===== src/rtl/pe_feeder_pkg.sv =====
// Shared types and constants for the PE bus feeder: FSM state encoding and skid-buffer sizing.
package pe_feeder_pkg;

  typedef enum logic [1:0] {
    IDLE,
    START,
    STREAM,
    DONE
  } state_t;

  localparam int SKID_DEPTH = 2;
  localparam int OCC_WIDTH  = $clog2(SKID_DEPTH + 1);

endpackage


===== src/rtl/pe_feeder_skid_buf.sv =====
// Two-entry skid buffer between the GBUF read return and the PE port; slot0 is always the head.
module pe_feeder_skid_buf
  import pe_feeder_pkg::*;
#(
  parameter int DATA_WIDTH = 16
) (
  input  logic                  clk,
  input  logic                  rst,
  input  logic                  push,
  input  logic [DATA_WIDTH-1:0] push_data,
  input  logic                  pop,
  output logic [DATA_WIDTH-1:0] head,
  output logic                  empty,
  output logic [OCC_WIDTH-1:0]  occupancy
);

  logic [DATA_WIDTH-1:0] slot0;
  logic [DATA_WIDTH-1:0] slot1;
  logic [OCC_WIDTH-1:0]  count;
  logic                  do_push;
  logic                  do_pop;

  assign do_pop    = pop && (count != '0);
  assign do_push   = push && ((count < OCC_WIDTH'(SKID_DEPTH)) || do_pop);
  assign head      = slot0;
  assign empty     = (count == '0);
  assign occupancy = count;

  // A simultaneous push and pop keeps the count; the new word lands behind whatever survives the pop.
  always_ff @(posedge clk or posedge rst) begin
    if (rst) begin
      slot0 <= '0;
      slot1 <= '0;
      count <= '0;
    end else begin
      case ({do_push, do_pop})
        2'b10: begin
          if (count == '0) slot0 <= push_data;
          else             slot1 <= push_data;
          count <= count + OCC_WIDTH'(1);
        end
        2'b01: begin
          slot0 <= slot1;
          count <= count - OCC_WIDTH'(1);
        end
        2'b11: begin
          if (count == OCC_WIDTH'(1)) begin
            slot0 <= push_data;
          end else begin
            slot0 <= slot1;
            slot1 <= push_data;
          end
        end
        default: ;
      endcase
    end
  end

endmodule


===== src/rtl/pe_bus_feeder.sv =====
// Streams a run of GBUF words into one PE input port with start-load pulse and FIFO-full gating.
// Optional PE_FEEDER_STRIDE_EN adds cmd_stride; otherwise addresses advance by 1.
module pe_bus_feeder
  import pe_feeder_pkg::*;
#(
  parameter int DATA_WIDTH = 16,
  parameter int ADDR_WIDTH = 8,
  parameter int LEN_WIDTH  = 8
) (
  input  logic                  clk,
  input  logic                  rst,
  input  logic                  cmd_valid,
  output logic                  cmd_ready,
  input  logic [ADDR_WIDTH-1:0] cmd_base_addr,
  input  logic [LEN_WIDTH-1:0]  cmd_len,
  input  logic                  cmd_full_column,
`ifdef PE_FEEDER_STRIDE_EN
  input  logic [ADDR_WIDTH-1:0] cmd_stride,
`endif
  output logic                  gbuf_rd_en,
  output logic [ADDR_WIDTH-1:0] gbuf_rd_addr,
  input  logic [DATA_WIDTH-1:0] gbuf_rd_data,
  output logic                  pe_start_load,
  output logic                  pe_load_full_column,
  output logic [DATA_WIDTH-1:0] pe_data,
  output logic                  pe_data_en,
  input  logic                  pe_fifo_full,
  output logic                  busy,
  output logic                  done
);

  state_t                 state;
  logic [LEN_WIDTH-1:0]   len_r;
  logic [LEN_WIDTH-1:0]   issued_cnt;
  logic [LEN_WIDTH-1:0]   xfer_cnt;
  logic [ADDR_WIDTH-1:0]  addr_r;
  logic [ADDR_WIDTH-1:0]  stride;
  logic                   in_flight;
  logic                   accept;
  logic                   pop;
  logic                   buf_empty;
  logic [OCC_WIDTH-1:0]   occupancy;
  logic [OCC_WIDTH:0]     pending;
  logic                   rd_space;

`ifdef PE_FEEDER_STRIDE_EN
  logic [ADDR_WIDTH-1:0] stride_r;

  always_ff @(posedge clk or posedge rst) begin
    if (rst)         stride_r <= '0;
    else if (accept) stride_r <= cmd_stride;
  end

  assign stride = stride_r;
`else
  assign stride = ADDR_WIDTH'(1);
`endif

  assign accept     = cmd_valid && cmd_ready;
  assign pop        = !buf_empty && !pe_fifo_full;
  assign pe_data_en = pop;

  // Words already buffered or in flight, less the one leaving now, must leave room for a new read.
  assign pending    = {1'b0, occupancy} + {{OCC_WIDTH{1'b0}}, in_flight};
  assign rd_space   = pending < ((OCC_WIDTH+1)'(SKID_DEPTH) + {{OCC_WIDTH{1'b0}}, pop});
  assign gbuf_rd_en = ((state == START) || (state == STREAM)) && (issued_cnt < len_r) && rd_space;
  assign gbuf_rd_addr = addr_r;

  always_ff @(posedge clk or posedge rst) begin
    if (rst) begin
      addr_r     <= '0;
      issued_cnt <= '0;
      xfer_cnt   <= '0;
      in_flight  <= 1'b0;
    end else begin
      in_flight <= gbuf_rd_en;
      if (accept) begin
        addr_r     <= cmd_base_addr;
        issued_cnt <= '0;
        xfer_cnt   <= '0;
      end else begin
        if (gbuf_rd_en) begin
          addr_r     <= addr_r + stride;
          issued_cnt <= issued_cnt + LEN_WIDTH'(1);
        end
        if (pop) xfer_cnt <= xfer_cnt + LEN_WIDTH'(1);
      end
    end
  end

  pe_feeder_skid_buf #(
    .DATA_WIDTH (DATA_WIDTH)
  ) u_skid (
    .clk       (clk),
    .rst       (rst),
    .push      (in_flight),
    .push_data (gbuf_rd_data),
    .pop       (pop),
    .head      (pe_data),
    .empty     (buf_empty),
    .occupancy (occupancy)
  );

  always_ff @(posedge clk or posedge rst) begin
    if (rst) begin
      state               <= IDLE;
      len_r               <= '0;
      cmd_ready           <= 1'b1;
      busy                <= 1'b0;
      done                <= 1'b0;
      pe_start_load       <= 1'b0;
      pe_load_full_column <= 1'b0;
    end else begin
      pe_start_load <= 1'b0;
      done          <= 1'b0;
      case (state)
        IDLE: begin
          if (accept) begin
            len_r     <= cmd_len;
            cmd_ready <= 1'b0;
            if (cmd_len != '0) begin
              state               <= START;
              busy                <= 1'b1;
              pe_start_load       <= 1'b1;
              pe_load_full_column <= cmd_full_column;
            end else begin
              state <= DONE;
              done  <= 1'b1;
            end
          end
        end
        START: state <= STREAM;
        STREAM: begin
          if (pop && ((xfer_cnt + LEN_WIDTH'(1)) == len_r)) begin
            state <= DONE;
            busy  <= 1'b0;
            done  <= 1'b1;
          end
        end
        DONE: begin
          state               <= IDLE;
          cmd_ready           <= 1'b1;
          pe_load_full_column <= 1'b0;
        end
        default: state <= IDLE;
      endcase
    end
  end

endmodule


===== config.mk =====
export PLATFORM = asap7
export DESIGN_NAME = pe_bus_feeder
export DESIGN_NICKNAME = d
export VERILOG_FILES = /design/src/rtl/pe_feeder_pkg.sv /design/src/rtl/pe_feeder_skid_buf.sv /design/src/rtl/pe_bus_feeder.sv
export SDC_FILE = /design/constraint.sdc
export NUM_CORES = 1
export LEC_CHECK = 0
export BUFFER_PORTS_ARGS = -buffer_cell BUFx2_ASAP7_75t_R
export CAP_MARGIN = 20
export CORE_ASPECT_RATIO = 1.5
export CORE_MARGIN = 1
export CORE_UTILIZATION = 45
export CORNER = BC
export DETAILED_ROUTE_END_ITERATION = 10
export PLACE_DENSITY = 0.67
export REMOVE_ABC_BUFFERS = 1
export SKIP_LAST_GASP = 1
export SLEW_MARGIN = 20
export SYNTH_ARGS = -nofsm -noshare
export SYNTH_HDL_FRONTEND = slang
export SYNTH_SLANG_ARGS = --single-unit

===== constraint.sdc =====
# times in ps, capacitances in fF
create_clock -name clk -period 660 [get_ports clk]
set_input_delay 66 -clock clk [delete_from_list [all_inputs] [get_ports clk]]
set_output_delay 66 -clock clk [all_outputs]
set_load 3 [all_outputs]

==> flow_summary.toml, run 1 <==
[drt]
drt-total-wl_mm = 1.11
dr_vias = 4116
drtIter0Drc = 94
route.detailed.wl_per_inst_microns = 1.66
ant_nets = 0
route.detailed.drc = 0
drtPass1Iterations = 2
via_per_inst = 6.15

[worst_setup_path]
critPathCaptureType = "output port"
startpoint_type = "register"
crit_arrival_ps = 276
worst_path_dominant_cell_family = "simple AND/OR/NAND/NOR gates"
cp-endpoint = "gbuf_rd_en"
crit_chain = "XNOR2x2 -> AO21x1 -> AOI211x1 -> AND3x1 -> BUFx2"
critical_path.max_stage_delay_ps = 61
r2r_start = "xfer_cnt[0]"
path_max_fanout = 17
timing.critical_path.from = "state[1]"
worstSetupPathType = "reg -> out"
regToRegSetupSlack_ps = 402
r2r.worst_path.cells = 7
cp_slowest_cell = "AND3x1_ASAP7_75t_R"
critical_path_buf_inv_count = 1
rr_endpoint = "done"
critPathRequiredTime_ps = 594
path_depth = 5

[global_route]
grt_pass1_vias = 4107
grt_util_all_layers_pct = 7.45
first_pass_grt_wire_length_mm = 1.84
grt_max_degree = 42
globalRouteOverflowTotal = 0

[timing]
rsz_0062_raised_after_global_routing = "false"
maxSlewHeadroom_pct = 34.8
timing.hold.ws_ps = 31.5
finalSetupTns_ps = 0
clock-skew-final_ps = 2.84
tightestPinTransition_ps = 209
pins_over_slew_limit = 0
post-route-worst-setup-slack_ps = 318
max_clock_freq_mhz = 2930
period_minus_slack_ps = 342
finalHoldViolCount = 0
period_utilization_post_route_pct = 51.8
setup_viol_count_final = 0

[die]
row_cnt = 52
boundaryPins = 68
fp.dieArea_sq_um = 187
floorplan.die.height_microns = 16.3
dieWidth_microns = 11.5
start_util_pct = 46.0
coreArea_sq_um = 133

[placed_design]
dp_hpwl_microns = 821
io_buffers = 67
post-place-ws_ps = 372
place.gp.congestion = 0.535
post-place-cells = 653
placed_area_sq_um = 70.5

[finish]
stdcell_area_sq_um = 72.0
flow.area_growth_from_synthesis_pct = 18.0
antenna_cells = 0
drive_gt1_share_pct = 35.0
filler_cell_count = 737
finalNetCount = 597
final_cell_mix = "DFFASRHQNx1_ASAP7_75t_R, TIEHIx1_ASAP7_75t_R, BUFx2_ASAP7_75t_R"
layoutNonFillerInstCount = 669

[cts]
htree_num_levels = 3
clockRootBuffer = "BUFx4_ASAP7_75t_R"
worst_skew_pair.late_latency_ps = 47
cts.repair.resized = 0
number_of_clock_buffers_inserted_by_tritoncts = 9
clock_path_buffers = 2
post_cts.repair.setup_buffers = 0
tritoncts = "built"
worst_setup_hold_path_clk_slew_ps = 19
post_cts_hold_buffer_count = 0
cts.sinks = 74

[logic_synthesis]
synth_async_sr_flop_share_pct = 100
synth_flop_type = "DFFASRHQNx1_ASAP7_75t_R"
synth_cell_type_count = 34
synthesis.area_per_instance_sq_um = 0.142
synthCells = 430
yosysWarningCount = 1
synth-seq-cells = 74
sequential_fraction_of_the_synthesis_area_pct = 46.0
synthesis.area_sq_um = 61.0

[power]
power.density_cell_area_nw_per_um2 = 13400
switching_share_pct = 38.8
seqPwrFrac_pct = 36.9
worst_ir_drop_vdd_mv = 3.20
power_frac_comb_pct = 52.3
power.internal_uw = 589
net-switching-power_uw = 373
power.clock.fraction_pct = 10.8
cellLeakagePower_uw = 0.0353

[hold_path]
worst_hold_path_type = "in -> reg"
hp-start = "gbuf_rd_data[0]"

[flow_run]
max_cap_viol_count = 0

[status]
status = "finished, final reports clean"
## synth_stat cells (4+ instances only)
cell type | instances | area, sq um
AO21x1_ASAP7_75t_R | 33 | 2.89
DFFASRHQNx1_ASAP7_75t_R | 74 | 28.1
XNOR2x2_ASAP7_75t_R | 14 | 2.25
NAND2x1_ASAP7_75t_R | 67 | 5.86
OR2x2_ASAP7_75t_R | 10 | 0.875
XOR2x2_ASAP7_75t_R | 6 | 0.962
AO31x2_ASAP7_75t_R | 4 | 0.933
OAI21x1_ASAP7_75t_R | 8 | 0.933
AND3x1_ASAP7_75t_R | 23 | 2.01
AND4x1_ASAP7_75t_R | 4 | 0.408
INVx1_ASAP7_75t_R | 51 | 2.23
NOR2x1_ASAP7_75t_R | 8 | 0.700
BUFx2_ASAP7_75t_R | 19 | 1.39
OA21x2_ASAP7_75t_R | 61 | 6.23
AOI21x1_ASAP7_75t_R | 4 | 0.467
AND2x2_ASAP7_75t_R | 7 | 0.612
OR3x1_ASAP7_75t_R | 11 | 0.962
## flip-flops by register name, summed over array words and instances, names as in the netlist
signal and count:
gbuf_rd_addr 8, done 1, u_skid.occupancy 2, state 2, pe_start_load 1, pe_load_full_column 1
u_skid.slot1 16, in_flight 1, issued_cnt 8, cmd_ready 1, len_r 8, xfer_cnt 8
u_skid.head 16, busy 1
## metrics by stage
stage,util [%],power [uW]
4_1_cts,54.3,968
3_3_place_gp,53.2,858
6_report,54.3,962
5_1_grt,54.3,999
3_5_place_dp,53.2,864
2_1_floorplan,-,780
## cell families (layout without fill, tap and decap cells)
family                   Yosys count  after routing  share of synthesized area (%)
flip-flops                        74             74                           46.0
XOR/XNOR                          20             20                           5.26
AO/OA/AOI/OAI                    121            121                           21.3
adder cells (fa/ha/maj)            1              1                          0.215
buffers and inverters             73            135                           6.45
AND/OR/NAND/NOR                  140            140                           20.7
other                              1             74                         0.0717
## worst reg2reg max path, stage delays in order (launching register included)
cell and delay, ps:
DFFASRHQNx1_ASAP7_75t_R 65, OR3x2_ASAP7_75t_R 38, OR2x6_ASAP7_75t_R 23, OR3x2_ASAP7_75t_R 34
OR3x1_ASAP7_75t_R 23, AO21x1_ASAP7_75t_R 17, OR4x2_ASAP7_75t_R 34, NAND2x1_ASAP7_75t_R 12
## routing by layer
metal / wire length [microns] / track usage (%) / vias to the layer above
M2: 382 / 14.1 / 2288
M7: 0 / 0 / -
M3: 609 / 17.3 / 176
M6: 0 / 0 / 0
M4: 74 / 2.18 / 49
M1: - / - / 1603
M5: 43 / 2.43 / 0
## worst min-delay path by stage
stage	to	cells past startpoint	slack (ps)
3_5_place_dp	issued_cnt[7]	1	42
6_report	u_skid.slot1[0]	2	31
3_3_place_gp	issued_cnt[7]	1	42
4_1_cts	u_skid.slot1[0]	2	31
2_1_floorplan	issued_cnt[7]	1	40
5_1_grt	u_skid.slot1[9]	2	29
## power by group through the flow
stage / logic (uW) / clock network (uW) / registers [uW]
detailed placement: 504 / 0 / 360
CTS: 507 / 106 / 356
global route: 527 / 111 / 361
global placement: 500 / 0 / 358
floorplan: 429 / 0 / 351
finish: 503 / 104 / 355
## cell type report
type                       count  area [sq um]  area share [%]
tie                           74          3.24            4.49
timing repair buffer          68          4.97            6.90
sequential                    74          28.1            38.9
tap                          104          3.03            4.21
inverter                      51          2.25            3.12
clock inverter                 6         0.510           0.709
multi-input combinational    282          29.0            40.2
clock buffer                  10         0.991            1.38
No activity file was read; power rests on OpenSTA's default activity.
==> inputs of run 2 (changes only) <==
- clock period: 660 -> 339 ps (I/O delays scaled with it)
==> run 2 against run 1 <==
Clock power up 97%. Die area is the same. Critical path depth is the same. First-iteration DRC count grew 18%. Critical path type unchanged. Critical endpoint unchanged. Largest cell class unchanged. Largest power group unchanged.
==> flow_summary.toml, run 2 (same netlist as run 1, synthesis figures left out) <==
[placed_design]
dp_hpwl_microns = 827
post-place-cells = 656
place.gp.congestion = 0.523
placed_area_sq_um = 70.8
io_buffers = 67

[die]
row_cnt = 52
coreArea_sq_um = 133
boundaryPins = 68
fp.dieArea_sq_um = 187
start_util_pct = 46.0
dieWidth_microns = 11.5
floorplan.die.height_microns = 16.3

[drt]
dr_vias = 4225
drt-total-wl_mm = 1.15
dr_wl_m3_microns = 630
via_per_inst = 6.07
route.detailed.drc = 0
routed.top_layer = "M5"
wire_length_on_m4_microns = 64
drtPass1Iterations = 3
ant_nets = 0
route.detailed.wl_per_inst_microns = 1.65
m2_length_microns = 407
drtIter0Drc = 111

[finish]
mostFrequentLayoutCell = "BUFx2_ASAP7_75t_R"
seq_area_sq_um = 28.1
multi_input_gate_area_in_the_final_layout_sq_um = 29.0
layoutNonFillerInstCount = 696
drive_gt1_share_pct = 38.0
antenna_cells = 0
stdcell_area_sq_um = 74.0
finalNetCount = 624
flow.area_growth_from_synthesis_pct = 21.3
final_cell_mix = "BUFx2_ASAP7_75t_R, DFFASRHQNx1_ASAP7_75t_R, TIEHIx1_ASAP7_75t_R"
filler_cell_count = 743

[worst_setup_path]
critPathCaptureType = "output port"
path_max_fanout = 17
critPathRequiredTime_ps = 305
crit_arrival_ps = 275
worstSetupPathType = "reg -> out"
startpoint_type = "register"

[timing]
clock-skew-final_ps = 3.47
pins_over_slew_limit = 0
period_minus_slack_ps = 308
finalSetupTns_ps = 0
period_utilization_post_route_pct = 91.0
finalHoldViolCount = 0
timing.hold.ws_ps = 3.33
setup_viol_count_final = 0
max_clock_freq_mhz = 3240
maxSlewHeadroom_pct = 49.3
tightestPinTransition_ps = 162
rsz_0062_raised_after_global_routing = "false"

[power]
fin_total_pwr_uw = 1880
worst_ir_drop_vdd_mv = 6.53
power.density_cell_area_nw_per_um2 = 25400
cellLeakagePower_uw = 0.0366

[cts]
worst_skew_pair.late_latency_ps = 48
number_of_clock_buffers_inserted_by_tritoncts = 9
tritoncts = "built"
worst_setup_hold_path_clk_slew_ps = 20
post_cts.repair.setup_buffers = 0
cts.sinks = 74
clock_path_buffers = 2
htree_num_levels = 3
clockRootBuffer = "BUFx4_ASAP7_75t_R"

[global_route]
first_pass_grt_wire_length_mm = 1.88
grt_util_all_layers_pct = 7.62
globalRouteOverflowTotal = 0
grt_pass1_vias = 4120
grt_max_degree = 49

[flow_run]
max_cap_viol_count = 0

[hold_path]
worst_hold_path_type = "in -> reg"

[status]
status = "finished, final reports clean"
## run 2: worst paths after layout
check	startpoint	endpoint	slack, ps	cells past startpoint
min	cmd_base_addr[3]	gbuf_rd_addr[3]	3	3
max	state[1]	gbuf_rd_en	31	5
min reg2reg	issued_cnt[7]	issued_cnt[7]	42	1
max reg2reg	xfer_cnt[0]	done	81	7
min in group asynchronous	rst	u_skid.head[4]	17	2
max in group asynchronous	rst	gbuf_rd_addr[0]	234	3
## run 2: per-stage QoR
step	util, %	setup WS, ps
2_1_floorplan	-	92.9
3_3_place_gp	53.4	88.5
3_5_place_dp	53.4	85.9
4_1_cts	55.5	33.6
5_1_grt	55.8	22.6
6_report	55.8	30.6
## run 2: critical path: stages, from the launching register on
cell                     delay (ps)
DFFASRHQNx1_ASAP7_75t_R          59
XNOR2x2_ASAP7_75t_R              31
AO21x1_ASAP7_75t_R               19
AOI211x1_ASAP7_75t_R             19
AND3x1_ASAP7_75t_R               62
BUFx2_ASAP7_75t_R                31
## run 2: layout make-up
class / instances / area share [%]
clock buffer: 10 / 1.34
clock inverter: 6 / 0.670
inverter: 51 / 3.03
multi-input combinational: 282 / 39.2
sequential: 74 / 37.9
tap: 104 / 4.10
tie: 74 / 4.37
timing repair buffer: 95 / 9.43
## run 2: power by group
part	internal, uW	total [uW]	switching (uW)
clock	78.1	205	127
combinational	533	982	450
sequential	535	691	156
total	1150	1880	732
## run 2: what timing repair did
item                                   in CTS  in global routing
hold buffers                               18                  6
endpoints found under the hold margin      18                  6
resized for setup                           0                  0
## run 2: routing by layer
| metal | GRT usage, % | vias to the layer above |
|---|---|---|
| M1 | - | 1657 |
| M2 | 14.8 | 2342 |
| M3 | 17.4 | 173 |
| M4 | 2.07 | 53 |
| M5 | 2.49 | 0 |
| M6 | 0 | 0 |
| M7 | 0 | - |
